$ cat src/rtl/prog_run_sequencer.sv
// prog_run_sequencer
// Bring-up sequencer for the single-cycle core. It fills instruction memory
// from a valid/ready word stream while the core is held in reset, runs the
// core until it fetches the halt word or the cycle budget is used up, and
// then streams the 16 architectural registers out over a valid/ready port.
module prog_run_sequencer #(
   parameter int          IMEM_AW    = 10,
   parameter int          MAX_CYCLES = 1024,
   parameter logic [31:0] HALT_WORD  = 32'hFFFF_FFFF,
   parameter int          CNT_W      = 16
) (
   input  logic               clock,
   input  logic               reset,
   input  logic               start,
   // load stream
   input  logic               load_valid,
   output logic               load_ready,
   input  logic [31:0]        load_data,
   input  logic               load_last,
   // instruction memory write port
   output logic               imem_we,
   output logic [IMEM_AW-1:0] imem_addr,
   output logic [31:0]        imem_wdata,
   // core control
   output logic               cpu_reset,
   output logic               cpu_run,
   input  logic [31:0]        cpu_instruction,
   // register file debug read port
   output logic [3:0]         reg_rd_addr,
   input  logic [15:0]        reg_rd_data,
   // register dump stream
   output logic               dump_valid,
   input  logic               dump_ready,
   output logic [15:0]        dump_data,
   output logic               dump_last,
   // status
   output logic               busy,
   output logic               done,
   output logic               timeout,
   output logic [CNT_W-1:0]   cycle_count
);

   typedef enum logic [1:0] {
      S_IDLE,
      S_LOAD,
      S_RUN,
      S_DUMP
   } state_e;

   // Final load address: a handshake here ends the load even without load_last.
   localparam logic [IMEM_AW-1:0] PTR_LAST    = '1;
   // Saturation value of the run cycle counter.
   localparam logic [CNT_W-1:0]   CNT_SAT     = '1;
   // Counter value seen during the last cycle the budget allows.
   localparam logic [CNT_W-1:0]   BUDGET_LAST = CNT_W'(MAX_CYCLES - 1);
   // Index of the last architectural register streamed out.
   localparam logic [3:0]         IDX_LAST    = 4'd15;

   state_e             state_q;
   logic [IMEM_AW-1:0] ptr_q;
   logic [CNT_W-1:0]   cycle_count_q;
   logic [CNT_W-1:0]   cycle_count_d;
   logic [3:0]         idx_q;
   logic               timeout_q;
   logic               done_q;
   logic               busy_q;
   logic               load_ready_q;
   logic               cpu_reset_q;
   logic               run_q;
   logic               dump_valid_q;
   logic               dump_last_q;

   logic               load_hs;
   logic               load_end;
   logic               halt_seen;
   logic               budget_hit;
   logic               dump_hs;

   // Handshake and run-termination decodes shared by the FSM and the outputs.
   always_comb begin
      // NOTE: every signal assigned here gets a value on every path, so no latch can be inferred.
      load_hs    = load_valid & load_ready_q;
      load_end   = load_last | (ptr_q == PTR_LAST);
      halt_seen  = run_q & (cpu_instruction == HALT_WORD);
      budget_hit = (cycle_count_q == BUDGET_LAST);
      dump_hs    = dump_valid_q & dump_ready;
      if (cycle_count_q == CNT_SAT) begin
         cycle_count_d = cycle_count_q;
      end else begin
         cycle_count_d = cycle_count_q + 1'b1;
      end
   end

   // Sequencer FSM: state, pointers, counters and every registered output.
   always_ff @(posedge clock or posedge reset) begin
      if (reset) begin
         // NOTE: non-blocking assignments throughout, so every register samples pre-edge values.
         state_q       <= S_IDLE;
         ptr_q         <= '0;
         cycle_count_q <= '0;
         idx_q         <= '0;
         timeout_q     <= 1'b0;
         done_q        <= 1'b0;
         busy_q        <= 1'b0;
         load_ready_q  <= 1'b0;
         cpu_reset_q   <= 1'b1;
         run_q         <= 1'b0;
         dump_valid_q  <= 1'b0;
         dump_last_q   <= 1'b0;
      end else begin
         done_q <= 1'b0;
         case (state_q)
            S_IDLE: begin
               if (start) begin
                  state_q       <= S_LOAD;
                  ptr_q         <= '0;
                  cycle_count_q <= '0;
                  timeout_q     <= 1'b0;
                  busy_q        <= 1'b1;
                  load_ready_q  <= 1'b1;
               end
            end

            S_LOAD: begin
               if (load_hs) begin
                  // Hold the pointer at the top address so it never wraps to 0.
                  if (ptr_q != PTR_LAST) begin
                     ptr_q <= ptr_q + 1'b1;
                  end
                  if (load_end) begin
                     state_q      <= S_RUN;
                     load_ready_q <= 1'b0;
                     cpu_reset_q  <= 1'b0;
                     run_q        <= 1'b1;
                  end
               end
            end

            S_RUN: begin
               // The halt word is never executed and does not count as a run cycle;
               // it also takes priority over an expiring budget.
               if (halt_seen) begin
                  state_q      <= S_DUMP;
                  run_q        <= 1'b0;
                  idx_q        <= '0;
                  dump_valid_q <= 1'b1;
                  dump_last_q  <= 1'b0;
               end else begin
                  cycle_count_q <= cycle_count_d;
                  if (budget_hit) begin
                     state_q      <= S_DUMP;
                     timeout_q    <= 1'b1;
                     run_q        <= 1'b0;
                     idx_q        <= '0;
                     dump_valid_q <= 1'b1;
                     dump_last_q  <= 1'b0;
                  end
               end
            end

            S_DUMP: begin
               if (dump_hs) begin
                  if (idx_q == IDX_LAST) begin
                     state_q      <= S_IDLE;
                     idx_q        <= '0;
                     dump_valid_q <= 1'b0;
                     dump_last_q  <= 1'b0;
                     done_q       <= 1'b1;
                     busy_q       <= 1'b0;
                     cpu_reset_q  <= 1'b1;
                  end else begin
                     idx_q       <= idx_q + 1'b1;
                     dump_last_q <= (idx_q == (IDX_LAST - 4'd1));
                  end
               end
            end

            default: begin
               state_q      <= S_IDLE;
               busy_q       <= 1'b0;
               load_ready_q <= 1'b0;
               cpu_reset_q  <= 1'b1;
               run_q        <= 1'b0;
               dump_valid_q <= 1'b0;
               dump_last_q  <= 1'b0;
            end
         endcase
      end
   end

   // Load path: the write strobe is the live handshake, address is the load pointer.
   assign load_ready = load_ready_q;
   assign imem_we    = load_hs;
   assign imem_addr  = ptr_q;
   assign imem_wdata = load_data;

   // Core control: the clock enable drops in the same cycle the halt word is fetched.
   assign cpu_reset  = cpu_reset_q;
   assign cpu_run    = run_q & ~halt_seen;

   // Dump path: the register file read is asynchronous, so data follows the index.
   assign reg_rd_addr = idx_q;
   assign dump_valid  = dump_valid_q;
   assign dump_data   = reg_rd_data;
   assign dump_last   = dump_last_q;

   // Status.
   assign busy        = busy_q;
   assign done        = done_q;
   assign timeout     = timeout_q;
   assign cycle_count = cycle_count_q;

endmodule

$ cat config.mk
export PLATFORM = asap7
export DESIGN_NAME = prog_run_sequencer
export DESIGN_NICKNAME = d
export VERILOG_FILES = /design/src/rtl/prog_run_sequencer.sv
export SDC_FILE = /design/constraint.sdc
export NUM_CORES = 1
export LEC_CHECK = 0
export ABC_CLOCK_PERIOD_IN_PS = 402
export BUFFER_PORTS_ARGS = -buffer_cell BUFx3_ASAP7_75t_R
export CAP_MARGIN = 20
export CORE_AREA = 0.8 0.8 10.8 11
export CORNER = BC
export CTS_CLUSTER_SIZE = 25
export DETAILED_ROUTE_END_ITERATION = 8
export DIE_AREA = 0 0 11.6 11.8
export GPL_ROUTABILITY_DRIVEN = 0
export PLACE_DENSITY_LB_ADDON = 0.08
export SYNTH_ARGS = -nofsm -noshare
export SYNTH_HDL_FRONTEND = slang
export SYNTH_SLANG_ARGS = --single-unit
$ cat constraint.sdc
# times in ps, capacitances in fF
create_clock -name clock -period 402 [get_ports clock]
set_clock_uncertainty 15 [all_clocks]
set_input_delay 20.1 -clock clock [delete_from_list [all_inputs] [get_ports clock]]
set_output_delay 20.1 -clock clock [all_outputs]
set_load 1 [all_outputs]
==> results.ini, run 1 <==
[clock_tree]
cts_root_buf=BUFx2
clk_pin_slew_ps=29
h-tree-depth=2
cts_tree=done
post_cts_resize_count=0
clock_latency_ps=41
cts_num_sinks=40
ctsLongestPathBuffers=2
numCtsBuffers=5
postCtsSetupBuffers=0

[synth]
synth.most_common_cell=BUFx2
postSynthCellCount=302
synth.yosys.warnings=1
synth_cell_types=40
synth_top_area_cell=DFFASRHQNx1
syn_avg_cell_area_um2=0.1296
synth_flop_cell=DFFASRHQNx1
synthTopCellsByArea=DFFASRHQNx1 (39%), BUFx2 (9.7%), INVx1 (5.1%)
async_flop_share_pct=100.0
synth_top_area_share_pct=38.73
yosys_register_bits=40
synth_common_cells=BUFx2 (52), INVx1 (46), DFFASRHQNx1 (40)
synth_area_um2=39.15
seq_area_frac_synth_pct=38.73

[routing]
route.m3.wl_um=373
wirelength_m2_um=302
drc_errors=0
drtIter0Drc=97
wire_per_inst_um=1.788
dr.pass1.iters=4
routed-wl-m4_um=87
drt_wl_total_um=803
num_vias=2958
vias_per_cell=6.588
postRouteAntennaNets=0

[timing]
slew_headroom_pct=45.05
fin_crit_ps=261.9
setup_viol=0
fin_setup_tns_ps=0
post-route-period-util_pct=65.14
drv_slew=0
max_slew.worst_pin.slew_ps=175.8
rsz0062_at_grt=no
fmax_mhz=3819
hold_violations=0

[global_routing]
grt_pass1_wl_um=1292
grt_pass1_vias=2735
grt_max_degree=27
grt-ovfl-total=0
grt.total_usage_pct=7.286

[placement]
io_buffers=76
place_area_um2=45.49
dp.cells=436
dp_hpwl_um=616.2

[finish]
drive_gt1_share_pct=37.33
antenna_cells=0
nNetsFinal=460
final_area_um2=46.86
layoutNonFillerInstCount=449
seq_area_um2=15.16
multi_input_area_um2=17.61
syn2layout_area_growth_pct=19.70
nFillCells=548

[setup_path]
worst-r2r-setup-slack_ps=140
crit_path_end_kind=flip-flop
crit_required_ps=414
start_kind=flip-flop
path_max_fanout=10
path_class=flip-flop to flip-flop
critPathArrivalTime_ps=274

[power_and_ir_drop]
combPwrFrac_pct=9.3
p_int_mw=0.1785
p_leak_nw=29.01
switchingPower_mw=0.06291
p_clk_share_pct=47.0
ir_worst_vdd_mv=1.894
sw_frac_of_total_pct=26.06
pwr-share-seq_pct=43.7
power-per-cell-area_nw_per_um2=5152

[floorplan]
die_area_um2=136.9
core_um2=99.80
die_w_um=11.60
top_level_ports=173
die_h_um=11.80
rows=37
initial_core_util_pct=39.23

[outcome]
outcome=completed

[flow_run]
maxCapViolations=0

[worst_hold_path]
min_path_type=primary input to asynchronous set/reset pin

-- metrics by stage --
stage,setup slack (ps),hold WS [ps],utilization (%),power (mW)
2_1_floorplan,172.9,15.42,-,0.1292
3_3_place_gp,147.7,24.77,45.58,0.1305
3_5_place_dp,145.6,24.85,45.58,0.1306
4_1_cts,140.2,0.5140,46.95,0.2448
5_1_grt,130.0,0.07279,46.95,0.2496
6_report,140.1,0.4915,46.95,0.2414
-- state kept, by name, indices dropped and copies added, names as in the netlist --
signal,cells
cycle_count,16
imem_addr,10
reg_rd_addr,4
state_q,2
busy,1
cpu_reset,1
done,1
dump_last,1
dump_valid,1
load_ready,1
run_q,1
timeout,1
-- final cells by class --
| cell class | instances | share of cell area, % |
|---|---|---|
| Multi-Input combinational cell | 158 | 37.59 |
| Clock buffer | 8 | 2.147 |
| Timing Repair Buffer | 82 | 15.15 |
| Sequential cell | 40 | 32.36 |
| Tie cell | 40 | 3.734 |
| Tap cell | 74 | 4.605 |
| Inverter | 47 | 4.418 |
-- timing repair --
item | 4_1_cts | 5_1_grt
endpoints found under the setup margin | 0 | 0
hold buffers | 5 | 0
endpoints found under the hold margin | 5 | 0
-- power by group through the flow --
| stage | clock (mW) | sequential (mW) | combinational [mW] |
|---|---|---|---|
| after floorplan | 0 | 0.109 | 0.0202 |
| after global placement | 0 | 0.109 | 0.0216 |
| after detailed placement | 0 | 0.109 | 0.0217 |
| after CTS | 0.117 | 0.105 | 0.0226 |
| after global routing | 0.120 | 0.106 | 0.0239 |
| final | 0.113 | 0.105 | 0.0225 |
-- layer usage --
layer / part of all wire (%) / GRT usage [%] / vias up
M7: 0 / 0 / -
M6: 0 / 0.09285 / 0
M5: 4.7 / 3.052 / 4
M4: 11 / 3.229 / 96
M3: 46 / 13.84 / 211
M2: 38 / 15.82 / 1554
M1: - / - / 1093
-- worst paths after layout --
check,startpoint,to,depth (start not counted)
worst max-delay path,state_q[1]$_DFFE_PP0P_,reg_rd_addr[3]$_DFFE_PP0P_,6
max in group asynchronous,reset,dump_last$_DFFE_PP0P_,3
worst min-delay path,reset,cycle_count[1]$_DFFE_PP0P_,2
min in group clock,dump_ready,reg_rd_addr[0]$_DFFE_PP0P_,5
worst min register to register,busy$_DFFE_PP0P_,busy$_DFFE_PP0P_,1
worst max register to register,state_q[1]$_DFFE_PP0P_,reg_rd_addr[3]$_DFFE_PP0P_,6
-- cell families (layout without fill, tap and decap cells) --
| group | Yosys count | after routing | synth area share [%] |
|---|---|---|---|
| buffers and inverters | 103 | 137 | 16.16 |
| XOR/XNOR | 5 | 5 | 2.048 |
| flip-flops | 40 | 40 | 38.73 |
| AND/OR/NAND/NOR | 90 | 90 | 23.72 |
| AO/OA/AOI/OAI | 63 | 63 | 19.22 |
| other | 1 | 40 | 0.1117 |
-- cells in the final DEF, fill, tap and decap left out, types with 2 or more instances in the layout --
cell type	count
XNOR2x2	5
OAI21x1	16
OR3x2	2
AND3x1	13
BUFx3	77
OA21x2	11
AOI22x1	4
NOR3x1	6
BUFx12	2
OA211x2	2
TIEHIx1	40
OR2x4	2
OR5x1	3
DFFASRHQNx1	40
AOI21x1	6
AND4x1	8
AO32x1	4
AND5x1	4
OR4x2	2
AO21x1	9
BUFx2	10
OR2x2	5
AO221x1	6
INVx1	46
OR3x1	9
NAND2x1	4
NOR2x1	6
AO31x2	2
AND2x2	12
OR4x1	10
-- critical path, cell delays in order (launching register included) --
cell and delay [ps]:
DFFASRHQNx1 71, INVx2 26, NAND2x1 45, AO21x1 27
NOR2x1 18, OR4x1 31, AOI21x1 11
No activity file was read; power rests on OpenSTA's default activity.
==> run 2, diff against run 1 <==
ABC_CLOCK_PERIOD_IN_PS = 250   (was 402)
clock period = 250 ps   (was 402 ps; I/O delays follow)
==> run 2 against run 1 <==
Via count is 5.8% higher. Global-route usage grew 0.38 points. Combinational power increased by 73%. Critical path type unchanged. Cell count rose by 6.7%. Sequential power rose by 61%. First-iteration DRC count decreased by 49%. Power increased by 44%. Register-to-register slack got worse by 130 ps. Non-clock buffer count is 31 higher. Hold slack improved by 7.5 ps.
==> results.ini, run 2 (synthesis gave the netlist of run 1 again) <==
[clock_tree]
h-tree-depth=2  ; unchanged
ctsLongestPathBuffers=2  ; unchanged
cts_tree=done  ; unchanged
cts_root_buf=BUFx2  ; unchanged
clock_latency_ps=40  ; was 41 ps
post_cts_resize_count=0  ; unchanged
numCtsBuffers=5  ; unchanged
clk_pin_slew_ps=27  ; was 29 ps
cts_num_sinks=40  ; unchanged

[timing]
rsz0062_at_grt=no  ; unchanged
setup_ws_ps=6.181  ; was 140.1 ps
drv_slew=0  ; unchanged
post-route-period-util_pct=97.53  ; was 65.14%
setup_viol=0  ; unchanged
max_slew.worst_pin.slew_ps=96.15  ; was 175.8 ps
fin_crit_ps=243.8  ; was 261.9 ps
fmax_mhz=4101  ; was 3819 MHz
fin_setup_tns_ps=0  ; unchanged
hold_violations=0  ; unchanged
slew_headroom_pct=69.95  ; was 45.05%

[routing]
drc_errors=0  ; unchanged
wire_per_inst_um=1.806  ; was 1.788 um
num_vias=3131  ; was 2958
drt_wl_total_um=865  ; was 803 um
wirelength_m2_um=328  ; was 302 um
vias_per_cell=6.537  ; was 6.588
dr.pass1.iters=3  ; was 4
drtIter0Drc=49  ; was 97
route.m3.wl_um=408  ; was 373 um
postRouteAntennaNets=0  ; unchanged
routed-wl-m4_um=88  ; was 87 um

[global_routing]
grt_pass1_vias=2941  ; was 2735
grt.total_usage_pct=7.671  ; was 7.286%
grt_max_degree=27  ; unchanged
grtUsagem3_pct=14.93  ; was 13.84%
grt-ovfl-total=0  ; unchanged
grt_use_m2_pct=16.80  ; was 15.82%
grt_pass1_wl_um=1370  ; was 1292 um
top_usage_layer=M2  ; unchanged
grt.m4_usage_pct=3.200  ; was 3.229%

[setup_path]
path_class=flip-flop to flip-flop  ; unchanged
crit_path_end_kind=flip-flop  ; unchanged
crit_required_ps=263  ; was 414 ps
slowest_stage=DFFASRHQNx1  ; unchanged
path_max_fanout=20  ; was 10
start_kind=flip-flop  ; unchanged
critPathArrivalTime_ps=257  ; was 274 ps
crit_chain=OR5x1 -> NOR3x1 -> AO21x1 -> AO21x2 -> AO221x1 -> OA21x2  ; was INVx2 -> NAND2x1 -> AO21x1 -> NOR2x1 -> OR4x1 -> AOI21x1
critPathMaxStageDelay_ps=47  ; was 71 ps

[power_and_ir_drop]
sw_frac_of_total_pct=28.46  ; was 26.06%
ir_worst_vdd_mv=3.081  ; was 1.894 mV
p_leak_nw=32.23  ; was 29.01 nW
switchingPower_mw=0.09915  ; was 0.06291 mW
total_power_mw=0.3484  ; was 0.2414 mW
combPwrFrac_pct=11.2  ; was 9.3%
pwr-share-seq_pct=48.6  ; was 43.7%
p_int_mw=0.2492  ; was 0.1785 mW
p_clk_share_pct=40.2  ; was 47.0%
power-per-cell-area_nw_per_um2=7085  ; was 5152 nW/um^2

[floorplan]
rows=37  ; unchanged
core_um2=99.80  ; unchanged
top_level_ports=173  ; unchanged
die_h_um=11.80  ; unchanged
die_w_um=11.60  ; unchanged
die_area_um2=136.9  ; unchanged
initial_core_util_pct=39.23  ; unchanged

[outcome]
outcome=completed  ; unchanged

[finish]
drive_gt1_share_pct=41.98  ; was 37.33%
nFillCells=567  ; was 548
syn2layout_area_growth_pct=25.62  ; was 19.70%
final_common_cell=BUFx3  ; unchanged
final_area_um2=49.18  ; was 46.86 um^2
largest_reg_flops=16  ; unchanged
final_cell_mix=BUFx3 (99), INVx1 (46), DFFASRHQNx1 (40), TIEHIx1 (40), BUFx2 (19)  ; was BUFx3 (77), INVx1 (46), DFFASRHQNx1 (40), TIEHIx1 (40), OAI21x1 (16)
seq_area_um2=15.16  ; unchanged
antenna_cells=0  ; unchanged
layoutNonFillerInstCount=479  ; was 449
multi_input_area_um2=17.61  ; unchanged
nNetsFinal=491  ; was 460

[flow_run]
maxCapViolations=0  ; unchanged

[placement]
io_buffers=76  ; unchanged
place_area_um2=47.56  ; was 45.49 um^2
dp_hpwl_um=661.8  ; was 616.2 um
dp.cells=459  ; was 436
dp_slack_ps=11.89  ; was 145.6 ps

[worst_hold_path]
min_path_type=primary input to flip-flop  ; was primary input to asynchronous set/reset pin

==> run 2: per-stage QoR <==
step                      utilization [%]  hold WS (ps)
after global routing                49.28         5.206
after floorplan                         -         7.821
final                               49.28         7.985
after global placement              47.66         10.02
after CTS                           49.28         6.423
after detailed placement            47.66         10.02
==> run 2: area by class of cell <==
class	count	area share, %
multi-input cells	158	35.81
well taps	74	4.388
tie cells	40	3.558
repair buffers	113	19.83
clock buffers	7	1.364
inverters	47	4.210
flip-flops and latches	40	30.83
==> run 2: path summary, 6_finish.rpt <==
check                                                    to  depth (start not counted)                  startpoint  slack [ps]
worst min register to register          timeout$_DFFE_PP0P_                          1         timeout$_DFFE_PP0P_          26
worst max-delay path            cycle_count[11]$_DFFE_PP0P_                          6  cycle_count[7]$_DFFE_PP0P_           6
worst min-delay path             reg_rd_addr[0]$_DFFE_PP0P_                          6                  dump_ready           8
min in group asynchronous        cycle_count[3]$_DFFE_PP0P_                          5                       reset          10
max in group asynchronous             cpu_reset$_DFFE_PP1P_                          6                       reset         128
worst max register to register  cycle_count[11]$_DFFE_PP0P_                          6  cycle_count[7]$_DFFE_PP0P_           6
==> run 2: power by group through the flow <==
stage | logic (mW) | clock network, mW | registers, mW
floorplan | 0.0325 | 0 | 0.175
global placement | 0.0351 | 0 | 0.175
detailed placement | 0.0353 | 0 | 0.175
CTS | 0.0391 | 0.142 | 0.169
global route | 0.0412 | 0.149 | 0.169
finish | 0.0390 | 0.140 | 0.169
==> run 2: critical path: cells and delay by family, from the launching register on <==
kind,cells,cell delay [ps]
AOI/OAI and AO/OA,4,109
DFF,1,47
and+or+nand+nor,2,59
==> run 2: what timing repair did <==
action                                  in CTS  in global routing
setup buffers                                0                  0
hold buffers                                13                  0
endpoints found under the setup margin       0                  0
endpoints found under the hold margin       23                  0
==> run 2: routing by layer <==
layer / share of wire [%] / vias up
M7: 0 / -
M6: 0 / 0
M5: 4.5 / 4
M4: 10 / 95
M3: 47 / 180
M2: 38 / 1698
M1: - / 1154
==> run 3, diff against run 2 <==
ABC_CLOCK_PERIOD_IN_PS = 310   (was 250)
CORE_AREA = 1.2 1.2 11.2 11.4   (was 0.8 0.8 10.8 11)
DIE_AREA = 0 0 12.4 12.6   (was 0 0 11.6 11.8)
clock period = 310 ps   (was 250 ps; I/O delays follow)
==> run 3 against run 2 <==
First-iteration DRC count grew 6.1%. Hold slack lost 0.090 ps. Wire length shrank 0.23%. Fmax shrank 5.5%. Non-clock buffer count shrank 22. Critical path depth is the same.
==> results.ini, run 3 (synthesis gave the netlist of run 1 again) <==
[power_and_ir_drop]
p_clk_share_pct=41.2  ; was 40.2%
switchingPower_mw=0.08296  ; was 0.09915 mW
pwr-share-seq_pct=47.8  ; was 48.6%
p_int_mw=0.2026  ; was 0.2492 mW
sw_frac_of_total_pct=29.05  ; was 28.46%
total_power_mw=0.2856  ; was 0.3484 mW
p_leak_nw=29.41  ; was 32.23 nW
combPwrFrac_pct=11.0  ; was 11.2%
ir_worst_vdd_mv=2.264  ; was 3.081 mV
power-per-cell-area_nw_per_um2=6032  ; was 7085 nW/um^2

[routing]
drtIter0Drc=52  ; was 49
postRouteAntennaNets=0  ; unchanged
dr.pass1.iters=4  ; was 3
vias_per_cell=6.620  ; was 6.537
wire_per_inst_um=1.884  ; was 1.806 um
drc_errors=0  ; unchanged
num_vias=3032  ; was 3131
wirelength_m2_um=322  ; was 328 um
drt_wl_total_um=863  ; was 865 um
routed-wl-m4_um=101  ; was 88 um
route.m3.wl_um=397  ; was 408 um

[timing]
hold-worst-slack_ps=7.895  ; was 7.985 ps
slew_headroom_pct=78.11  ; was 69.95%
post-route-period-util_pct=83.24  ; was 97.53%
rsz0062_at_grt=no  ; unchanged
hold_violations=0  ; unchanged
drv_slew=0  ; unchanged
fmax_mhz=3875  ; was 4101 MHz
max_slew.worst_pin.slew_ps=70.05  ; was 96.15 ps
fin_setup_tns_ps=0  ; unchanged
setup_ws_ps=51.96  ; was 6.181 ps
fin_crit_ps=258.0  ; was 243.8 ps
setup_viol=0  ; unchanged

[outcome]
outcome=completed  ; unchanged

[global_routing]
grt_pass1_wl_um=1398  ; was 1370 um
grt_pass1_vias=2893  ; was 2941
grt_max_degree=41  ; was 27
grt.total_usage_pct=6.838  ; was 7.671%
grt-ovfl-total=0  ; unchanged

[finish]
layoutNonFillerInstCount=458  ; was 479
final_area_um2=47.34  ; was 49.18 um^2
postLayoutCoreUtil_pct=47.69  ; was 49.28%
final_common_cell=BUFx3  ; unchanged
multi_input_area_um2=17.61  ; unchanged
syn2layout_area_growth_pct=20.93  ; was 25.62%
final_cell_mix=BUFx3 (78), INVx1 (46), DFFASRHQNx1 (40), TIEHIx1 (40), BUFx2 (18)  ; was BUFx3 (99), INVx1 (46), DFFASRHQNx1 (40), TIEHIx1 (40), BUFx2 (19)
nNetsFinal=469  ; was 491
drive_gt1_share_pct=38.80  ; was 41.98%
nFillCells=557  ; was 567
seq_area_um2=15.16  ; unchanged
antenna_cells=0  ; unchanged
largest_reg_flops=16  ; unchanged

[flow_run]
maxCapViolations=0  ; unchanged

[clock_tree]
cts_num_sinks=40  ; unchanged
numCtsBuffers=5  ; unchanged
cts_tree=done  ; unchanged
clk_pin_slew_ps=29  ; was 27 ps
cts_root_buf=BUFx2  ; unchanged
h-tree-depth=2  ; unchanged
ctsLongestPathBuffers=2  ; unchanged
clock_latency_ps=41  ; was 40 ps

[setup_path]
r2r_start=cycle_count[4]$_DFFE_PP0P_  ; was cycle_count[7]$_DFFE_PP0P_
r2r_cells=6  ; unchanged
crit_path_end_kind=flip-flop  ; unchanged
r2r_end=cycle_count[12]$_DFFE_PP0P_  ; was cycle_count[11]$_DFFE_PP0P_
start_kind=flip-flop  ; unchanged
critPathArrivalTime_ps=272  ; was 257 ps
path_max_fanout=20  ; unchanged
path_class=flip-flop to flip-flop  ; unchanged
crit_required_ps=324  ; was 263 ps
worst-r2r-setup-slack_ps=52  ; was 6 ps

[worst_hold_path]
min_to=timeout$_DFFE_PP0P_  ; was reg_rd_addr[0]$_DFFE_PP0P_
worstHoldStart=start  ; was dump_ready
min_path_type=primary input to flip-flop  ; unchanged
whs_path_depth=4  ; was 6

[placement]
dp_slack_ps=62.57  ; was 11.89 ps
io_buffers=76  ; unchanged
dp_hpwl_um=666.9  ; was 661.8 um
dp.cells=438  ; was 459
place_area_um2=45.72  ; was 47.56 um^2

[floorplan]
core_um2=99.26  ; was 99.80 um^2
die_w_um=12.40  ; was 11.60 um
top_level_ports=173  ; unchanged
die_h_um=12.60  ; was 11.80 um
die_area_um2=156.2  ; was 136.9 um^2
rows=37  ; unchanged
initial_core_util_pct=39.44  ; was 39.23%

-- run 3: timing repair --
action	CTS	global route
hold endpoints to repair	49	0
hold buffers	12	0
gates resized for setup	0	0
setup buffers	0	0
-- run 3: worst max-delay path by stage --
stage,start,endpoint
final,cycle_count[4]$_DFFE_PP0P_,cycle_count[12]$_DFFE_PP0P_
after detailed placement,cycle_count[4]$_DFFE_PP0P_,cycle_count[12]$_DFFE_PP0P_
after global placement,cycle_count[4]$_DFFE_PP0P_,cycle_count[12]$_DFFE_PP0P_
after floorplan,cycle_count[6]$_DFFE_PP0P_,cycle_count[13]$_DFFE_PP0P_
after CTS,cycle_count[4]$_DFFE_PP0P_,cycle_count[12]$_DFFE_PP0P_
after global routing,cycle_count[4]$_DFFE_PP0P_,cycle_count[11]$_DFFE_PP0P_
-- run 3: power groups by stage --
stage,Clock (mW),Sequential (mW),Combinational (mW)
finish,0.118,0.137,0.0313
global route,0.125,0.137,0.0332
CTS,0.121,0.137,0.0313
detailed placement,0,0.141,0.0285
global placement,0,0.141,0.0283
floorplan,0,0.141,0.0262
-- run 3: cell type report --
type                    instances  area share [%]
well taps                      74           4.558
multi-input cells             158           37.20
repair buffers                 91           16.57
clock buffers                   7           1.417
inverters                      47           4.373
flip-flops and latches         40           32.03
clock inverters                 1          0.1540
tie cells                      40           3.696
-- run 3: critical path, stage by stage (launching register included) --
cell,delay [ps]
DFFASRHQNx1,58
OR5x1,43
NOR3x1,16
AO21x1,19
AO21x2,36
AO221x1,35
OA21x2,16
-- run 3: routing by layer --
layer / vias to the layer above / track usage [%]
M1: 1111 / -
M2: 1610 / 14.58
M3: 186 / 12.99
M4: 121 / 3.354
M5: 4 / 2.776
M6: 0 / 0.08143
M7: - / 0
